`src/rtl/rom_reader.sv`:
```
// Sequential ROM read initiator: start -> READ/LATCH per word, first word valid 3 cycles after start, 1 word / 2 cycles.
// Back-pressure: a held output word stalls the FSM in LATCH; done pulses after the last word is accepted.
module rom_reader #(
  parameter int AW = 4,
  parameter int DW = 4
) (
  input  logic          clk,
  input  logic          rst_n,
  input  logic          start,
  input  logic [AW-1:0] start_addr,
  input  logic [AW:0]   count,
  output logic          busy,
  output logic          done,
  output logic [AW-1:0] rom_addr,
  output logic          rom_rd,
  input  logic [DW-1:0] rom_data,
  output logic [DW-1:0] dout,
  output logic          dout_valid,
  input  logic          dout_ready
);

  typedef enum logic [1:0] {
    S_IDLE  = 2'd0,
    S_READ  = 2'd1,
    S_LATCH = 2'd2,
    S_FLUSH = 2'd3
  } state_e;

  localparam logic [AW:0] LAST_WORD = (AW+1)'(1);

  state_e        state_q;
  logic [AW-1:0] addr_q;
  logic [AW:0]   remaining_q;
  logic          busy_q;
  logic          done_q;
  logic [AW-1:0] rom_addr_q;
  logic          rom_rd_q;
  logic [DW-1:0] dout_q;
  logic          dout_valid_q;

  logic [AW-1:0] addr_d;
  logic [AW:0]   remaining_d;
  logic          accept;
  logic          slot_free;

  // Address naturally wraps at 2^AW.
  assign addr_d      = addr_q + AW'(1);
  assign remaining_d = remaining_q - LAST_WORD;
  assign accept      = dout_valid_q && dout_ready;
  assign slot_free   = !dout_valid_q || dout_ready;

  always_ff @(posedge clk or negedge rst_n) begin
    if (!rst_n) begin
      state_q      <= S_IDLE;
      addr_q       <= '0;
      remaining_q  <= '0;
      busy_q       <= 1'b0;
      done_q       <= 1'b0;
      rom_addr_q   <= '0;
      rom_rd_q     <= 1'b0;
      dout_q       <= '0;
      dout_valid_q <= 1'b0;
    end else begin
      done_q <= 1'b0;
      // A reload in LATCH below overrides this clear for back-to-back transfers.
      if (accept) dout_valid_q <= 1'b0;

      case (state_q)
        S_IDLE: begin
          if (start) begin
            if (count != '0) begin
              addr_q      <= start_addr;
              remaining_q <= count;
              rom_addr_q  <= start_addr;
              rom_rd_q    <= 1'b1;
              busy_q      <= 1'b1;
              state_q     <= S_READ;
            end else begin
              done_q <= 1'b1;
            end
          end
        end
        S_READ: begin
          state_q <= S_LATCH;
        end
        S_LATCH: begin
          if (slot_free) begin
            dout_q       <= rom_data;
            dout_valid_q <= 1'b1;
            addr_q       <= addr_d;
            remaining_q  <= remaining_d;
            if (remaining_q == LAST_WORD) begin
              rom_rd_q <= 1'b0;
              state_q  <= S_FLUSH;
            end else begin
              rom_addr_q <= addr_d;
              state_q    <= S_READ;
            end
          end
        end
        S_FLUSH: begin
          if (accept) begin
            done_q  <= 1'b1;
            busy_q  <= 1'b0;
            state_q <= S_IDLE;
          end
        end
        default: begin
          state_q <= S_IDLE;
        end
      endcase
    end
  end

  assign busy       = busy_q;
  assign done       = done_q;
  assign rom_addr   = rom_addr_q;
  assign rom_rd     = rom_rd_q;
  assign dout       = dout_q;
  assign dout_valid = dout_valid_q;

endmodule

```
`config.mk`:
```
export PLATFORM = asap7
export DESIGN_NAME = rom_reader
export DESIGN_NICKNAME = d
export VERILOG_FILES = /design/src/rtl/rom_reader.sv
export SDC_FILE = /design/constraint.sdc
export NUM_CORES = 1
export LEC_CHECK = 0
export CORE_MARGIN = 2
export CORE_UTILIZATION = 34
export CORNER = TC
export CTS_BUF_LIST = BUFx4_ASAP7_75t_R BUFx8_ASAP7_75t_R
export CTS_CLUSTER_SIZE = 12
export DETAILED_ROUTE_END_ITERATION = 6
export DONT_BUFFER_PORTS = 1
export GPL_ROUTABILITY_DRIVEN = 0
export GPL_TIMING_DRIVEN = 0
export REMOVE_ABC_BUFFERS = 1
export SLEW_MARGIN = 30
export SYNTH_ARGS = -nofsm -noshare
export SYNTH_HDL_FRONTEND = slang
export SYNTH_SLANG_ARGS = --single-unit
```
`constraint.sdc`:
```
# times in ps, capacitances in fF
create_clock -name clk -period 250 [get_ports clk]
set_input_delay 12.5 -clock clk [delete_from_list [all_inputs] [get_ports clk]]
set_output_delay 12.5 -clock clk [all_outputs]
set_load 0.5 [all_outputs]
```
==> results of run 1 <==
## sequential cells by signal (all words and copies together) (netlist names)
signal / flops
remaining_q: 5
addr_q: 4
dout: 4
rom_addr: 4
state_q: 2
busy: 1
done: 1
dout_valid: 1
rom_rd: 1
## area by class of cell
cell class	count	share of cell area, %
tap	56	6.10
clock buffer	3	1.14
timing repair buffer	53	16.0
multi-input combinational	88	37.2
inverter	18	3.05
tie	23	3.76
clock inverter	1	0.218
sequential	23	32.6
## how the worst min path moves through the flow
stage	endpoint	slack [ps]	depth (start not counted)
global placement	rom_addr[0]	-8	0
detailed placement	rom_addr[0]	-8	0
global route	addr_q[2]	0.4	3
floorplan	addr_q[0]	-9	0
CTS	addr_q[2]	0.8	3
finish	addr_q[2]	1	3
## cells by family after synthesis
logic type / after synthesis / synth area share, %
compound gates: 54 / 31.4
simple gates: 31 / 14.7
buf+inv: 26 / 9.23
flops: 23 / 42.8
xor+xnor: 2 / 1.57
other cells: 1 / 0.215
## cells in the mapped netlist
cell type	instances
AND2x2	3
AND3x1	5
AND4x1	2
AND5x1	1
AO21x1	13
AO22x1	1
AO22x2	1
AO31x2	2
AO32x1	3
AOI211x1	1
AOI21x1	4
AOI22x1	3
BUFx2	2
BUFx4f	1
BUFx6f	2
BUFx8	3
DFFASRHQNx1	23
INVx1	17
INVx2	1
NAND2x1	5
NAND3x1	2
NOR2x1	6
OA211x2	4
OA21x2	10
OA22x2	3
OAI21x1	5
OAI22x1	4
OR2x2	1
OR2x4	1
OR3x1	3
OR5x1	2
TIEHIx1	1
XOR2x2	2
## power by group
| group | internal [mW] | switching, mW | total (mW) |
|---|---|---|---|
| sequential | 0.184 | 0.0498 | 0.233 |
| combinational | 0.212 | 0.213 | 0.425 |
| clock | 0.0230 | 0.0351 | 0.0581 |
| total | 0.419 | 0.298 | 0.716 |
## metal layers
metal / global-route usage, % / up-vias
M7: 0 / -
M6: 0 / 0
M5: 0.746 / 0
M4: 2.00 / 14
M3: 9.60 / 102
M2: 9.82 / 915
M1: - / 609
## what timing repair did
item,in CTS,in global routing
hold buffers,41,0
resized for setup,4,3
setup buffers,11,1
cloned,0,1
hold endpoints to repair,45,0
pin swaps,2,2
setup endpoints to repair,23,14
## worst max-delay path: stages (launching register included)
cell         delay (ps)
DFFASRHQNx1          70
INVx2                41
NAND2x1              51
AO32x1               49
AOI22x1              15
==> reports/qor.txt, run 1 <==
Final Util = 46.2%
Placed cell count = 207
DP Area = 21.9 um2
Top Layer Used = M5
Final worst path period share = 99.1%
1st-iter DRT viols = 24
Max Cap Viol = 0
I/O pins = 29
Worst-Skew Late Latency = 54 ps
Status = completed
DRC viols = 0
Cells after synthesis = 137
Post-DR wirelength/cell = 1.96 um
Startpoint Class = flop
Critical Path End Type = flop
Top cells by area, synth = DFFASRHQNx1, AO21x1, OA21x2
Storage element area = 8.72 um2
Clk_skew = 3.48 ps
Min-delay worst type = in -> reg
Least-Margin Pin Slew = 102 ps
Htree depth = 1
Ant. Diodes = 0
Pins over their slew limit = 0
Top-area cell type share of the netlist area = 42.8%
Worst-path clk slew = 27 ps
Vias in the first global route = 1551
Synth warnings = 1
Rows = 28
Routed length on M2 = 194 um
Final Setup Violations = 0
IO buf count = 0
RR Startpoint = state_q[1]
Crit path DAT = 283 ps
Core footprint = 58.0 um2
Post-DP HPWL = 336 um
Crit-path max FO = 17
Final Hold Violating Endpoints = 0
Commonest non-fill, non-tap cell in the layout = BUFx2
Largest net degree at the start of global routing = 24
Tot GR Track Use = 4.59%
Multi-input gate area = 9.94 um2
Yosys reg bits = 23
Leak pwr = 17.3 nW
Flop2flop setup slack = 2 ps
Clk buf depth = 2
CTS tree = built
Global-route wire length before repair = 813 um
Cell variety after synth = 33
Fill cells = 312
Die Width = 11.7 um
Layout Area Growth over Synthesis = 31.4%
M4 wire length = 51 um
Congestion Overflow GR = 0
Vias = 1640
Post-route non-filler standard cell count = 265
Setup TNS = 0 ps
Starting Density = 35.1%
First drt pass iteration count = 2
Worst hold slack = 1.17 ps
Most frequent cells in the layout = BUFx2, DFFASRHQNx1, TIEHIx1
Netlist Area Pre-Place = 20.4 um2
Fmax = 4040 MHz
Share of cells above drive strength 1 = 42.6%
Worst Reg-to-Reg Cells = 4
Die H = 11.7 um
Worst slack, placed = -126 ps
Peak VDD IR = 4.96 mV
ANT nets after route = 0
Root Driver = BUFx4
Min Tclk post-route = 248 ps
Num CTS Buffers = 3
Mean Syn Cell Area = 0.149 um2
HP Start = start_addr[2]
Sequential fraction of the synthesis area = 42.8%
Crit path required time = 285 ps
Finished Cell Area = 26.8 um2
RSZ-0062 raised after global routing = true
Die ar. = 138 um2
WL final = 520 um
RR Endpoint = remaining_q[4]
Crit path launch = state_q[1]
M3 Wirelength = 262 um
Nets = 227
Clock sink count = 23
Largest area contributor in the netlist = DFFASRHQNx1
Pwr dens = 26800 nW/um2
Critical path class = reg -> reg
Final worst slack = 2.35 ps
Total power = 716 uW
Relative slew slack = 68.2%
Vias/cell = 6.19
CP endpoint = remaining_q[4]
No activity file was read; power rests on OpenSTA's default activity.
==> inputs of run 2 (changes only) <==
MAX_ROUTING_LAYER = M5   (was not set)
==> reports/qor.txt, run 2 (synthesis results as in run 1) <==
M4 wire length = 53 um
Clk buf depth = 2
Vias = 1649
Die ar. = 138 um2
Routed length on M2 = 189 um
Rows = 28
Min Tclk post-route = 247 ps
Final Setup Violations = 0
Congestion Overflow GR = 0
Most frequent cells in the layout = BUFx2, DFFASRHQNx1, TIEHIx1
Post-DP HPWL = 336 um
DP Area = 21.9 um2
Pins over their slew limit = 0
Clock sink count = 23
Tot GR Track Use = 5.95%
RSZ-0062 raised after global routing = true
Die Width = 11.7 um
Max Cap Viol = 0
CTS tree = built
Vias in the first global route = 1563
M3 Wirelength = 257 um
Relative slew slack = 68.2%
Leak pwr = 17.3 nW
WL final = 516 um
Root Driver = BUFx4
Finished Cell Area = 26.8 um2
Global-route wire length before repair = 806 um
Die H = 11.7 um
DRC viols = 0
Htree depth = 1
Least-Margin Pin Slew = 102 ps
Critical Path End Type = flop
Crit-path max FO = 17
Commonest non-fill, non-tap cell in the layout = BUFx2
Storage element area = 8.72 um2
Worst hold slack = 0.525 ps
Share of cells above drive strength 1 = 42.6%
Worst-Skew Late Latency = 54 ps
Max reg flops = 5
Final worst path period share = 98.8%
Pwr dens = 26800 nW/um2
Post-DR wirelength/cell = 1.95 um
1st-iter DRT viols = 17
Reg with most FFs = remaining_q
I/O pins = 29
Fill cells = 312
IO buf count = 0
Fmax = 4050 MHz
Crit path DAT = 283 ps
Ant. Diodes = 0
Nets = 227
Multi-input gate area = 9.94 um2
Peak VDD IR = 4.97 mV
Min-delay worst type = in -> reg
Critical path class = reg -> reg
Vias/cell = 6.22
Num CTS Buffers = 3
Layout Area Growth over Synthesis = 31.4%
Starting Density = 35.1%
Crit path required time = 286 ps
Clk_skew = 3.23 ps
ANT nets after route = 0
First drt pass iteration count = 2
Status = completed
Largest net degree at the start of global routing = 24
Final Hold Violating Endpoints = 0
Worst-path clk slew = 26 ps
Startpoint Class = flop
Core footprint = 58.0 um2
-- run 2: cell counts in the layout (fill, tap and decap cells not counted) --
Identical to the previous run, type by type.
-- run 2: worst paths after layout --
kind	from	end	slack, ps	cells past startpoint
worst max-delay path	state_q[1]	remaining_q[4]	3	4
worst min register to register	rom_addr[0]	rom_addr[0]	57	1
min in group asynchronous	rst_n	remaining_q[3]	2	3
worst max register to register	state_q[1]	remaining_q[4]	3	4
worst min-delay path	start_addr[2]	addr_q[2]	0.5	3
max in group asynchronous	rst_n	addr_q[2]	223	3
-- run 2: worst max-delay path, stage by stage, from the launching register on --
cell and delay, ps:
DFFASRHQNx1 70, INVx2 41, NAND2x1 50, AO32x1 49
AOI22x1 15
-- run 2: cell type report --
type / instances / area share (%)
Sequential cell: 23 / 32.6
Tap cell: 56 / 6.10
Clock buffer: 3 / 1.14
Multi-Input combinational cell: 88 / 37.2
Clock inverter: 1 / 0.218
Tie cell: 23 / 3.76
Timing Repair Buffer: 53 / 16.0
Inverter: 18 / 3.05
-- run 2: report_power, final --
part           switching, mW  total, mW  internal, mW
registers             0.0498      0.233         0.184
clock network         0.0354     0.0584        0.0230
logic                  0.213      0.425         0.212
-- run 2: stage by stage --
stage               total power, mW  util (%)  setup WS (ps)  std cells  TNS, ps
floorplan                     0.534         -          -84.1        151     -755
global placement              0.569      37.8           -119        207    -1454
detailed placement            0.579      37.8           -126        207    -1574
CTS                           0.701      45.5          0.599        263        0
global route                  0.744      46.2          -4.73        265    -8.65
finish                        0.717      46.2           2.96        265        0
-- run 2: timing repair --
action                     in CTS  in global routing
gates cloned                    0                  1
resized for setup               4                  3
hold buffers                   41                  0
pin swaps                       2                  2
hold endpoints to repair       45                  0
setup buffers                  11                  1
setup endpoints to repair      23                 14
-- run 2: routing by layer --
metal / part of all wire (%) / vias to the layer above / GRT usage (%)
M3: 50 / 110 / 9.47
M2: 37 / 916 / 9.69
M7: 0 / - / -
M4: 10 / 14 / 2.03
M1: - / 609 / -
M5: 2.9 / 0 / 0.985
M6: 0 / 0 / -
==> inputs of run 3 (changes only) <==
CTS_BUF_LIST = not set   (was BUFx4_ASAP7_75t_R BUFx8_ASAP7_75t_R)
==> reports/qor.txt, run 3 (synthesis results as in run 1) <==
Final worst path period share = 99.5%
Crit-path cells = BUFx3 -> BUFx6f -> OR5x1 -> NAND3x1 -> AO32x1
Nets = 231
Most frequent cells in the layout = BUFx2, DFFASRHQNx1, TIEHIx1
RR Startpoint = state_q[1]
I/O pins = 29
Global-route wire length before repair = 817 um
Critical path's largest stage delay = 75 ps
Htree depth = 1
Rows = 28
Largest net degree at the start of global routing = 24
Min-delay worst type = in -> async
Critical Path End Type = flop
ANT nets after route = 0
CTS tree = built
DRC viols = 0
Share of cells above drive strength 1 = 43.2%
Fmax = 4020 MHz
Pwr dens = 26700 nW/um2
Reg with most FFs = remaining_q
Clk_skew = 5.40 ps
Crit path required time = 289 ps
Ant. Diodes = 0
Critical path class = reg -> reg
Pins over their slew limit = 0
Relative slew slack = 66.8%
WL final = 519 um
RSZ-0062 raised after global routing = true
Core footprint = 58.0 um2
Crit path DAT = 288 ps
1st-iter DRT viols = 28
Vias/cell = 6.12
Status = completed
Post-DP HPWL = 336 um
Clock sink count = 23
Max Cap Viol = 0
Max reg flops = 5
Startpoint Class = flop
IO buf count = 0
Starting Density = 35.1%
Final Hold Violating Endpoints = 0
Total power = 722 uW
Layout Area Growth over Synthesis = 33.0%
Die ar. = 138 um2
Vias in the first global route = 1560
Final Setup Violations = 0
Crit path launch = state_q[1]
Worst-Skew Late Latency = 51 ps
Die H = 11.7 um
Root Driver = BUFx2
Crit-path max FO = 4
Least-Margin Pin Slew = 106 ps
Final Util = 46.7%
Tot GR Track Use = 6.03%
Worst-path clk slew = 43 ps
First drt pass iteration count = 2
Peak VDD IR = 5.45 mV
Commonest non-fill, non-tap cell in the layout = BUFx2
Clk buf depth = 2
Congestion Overflow GR = 0
Crit-path slowest cell = DFFASRHQNx1
Die Width = 11.7 um
Post-route non-filler standard cell count = 269
Min Tclk post-route = 249 ps
Leak pwr = 17.5 nW
Placed cell count = 207
Num CTS Buffers = 3
Vias = 1645
Post-DR wirelength/cell = 1.93 um
## run 3: cell count changes in the layout (fill, tap and decap cells not counted), sizes merged
cell and delta:
BUF +5, INV -1
## run 3: power breakdown
group	internal, mW	leakage, nW	switching (mW)
Sequential	0.183	4.10	0.0473
Clock	0.0292	0.512	0.0351
Combinational	0.210	12.9	0.217
## run 3: stage by stage
step	area [um2]	TNS [ps]	hold slack, ps	setup slack [ps]
detailed placement	21.9	-1574	-7.97	-126
floorplan	20.3	-755	-8.66	-84.1
global route	27.1	-2.03	2.64	-2.03
finish	27.1	0	1.75	1.27
global placement	21.9	-1454	-8.01	-119
CTS	26.4	-2.54	0.0792	-2.54
## run 3: per-layer routing
metal | track usage [%] | up-vias | routed length, um
M2 | 10.1 | 909 | 200
M6 | - | 0 | 0
M5 | 0.985 | 0 | 16
M3 | 9.38 | 105 | 253
M7 | - | - | 0
M4 | 2.03 | 14 | 49
M1 | - | 617 | -
## run 3: layout make-up
class,count,area (um2)
inverter,18,0.816
tap,56,1.63
tie,23,1.01
fill,315,30.9
timing repair buffer,57,4.46
clock buffer,4,0.423
multi-input combinational,88,10.0
sequential,23,8.72
## run 3: worst paths after layout
check                         endpoint  slack, ps  depth (start not counted)
max                        rom_addr[2]          1                          5
min                         state_q[0]          2                          3
max reg2reg                rom_addr[2]          1                          5
min reg2reg                rom_addr[0]         56                          1
max in group asynchronous    addr_q[2]        217                          3
min in group clk             addr_q[3]          6                          4
## run 3: worst max-delay path, delay by kind of cell, from the launching register on
kind	cells	cell delay, ps
flip-flops	1	75
buffers and inverters	2	48
AND/OR/NAND/NOR	2	85
AO/OA/AOI/OAI	1	28
## run 3: timing repair
item / CTS / global route
setup endpoints to repair: 23 / 11
gates resized for setup: 4 / 2
pin swaps: 3 / 2
setup buffers: 8 / 5
endpoints found under the hold margin: 45 / 2
hold buffers: 42 / 2
cloned: 1 / 0
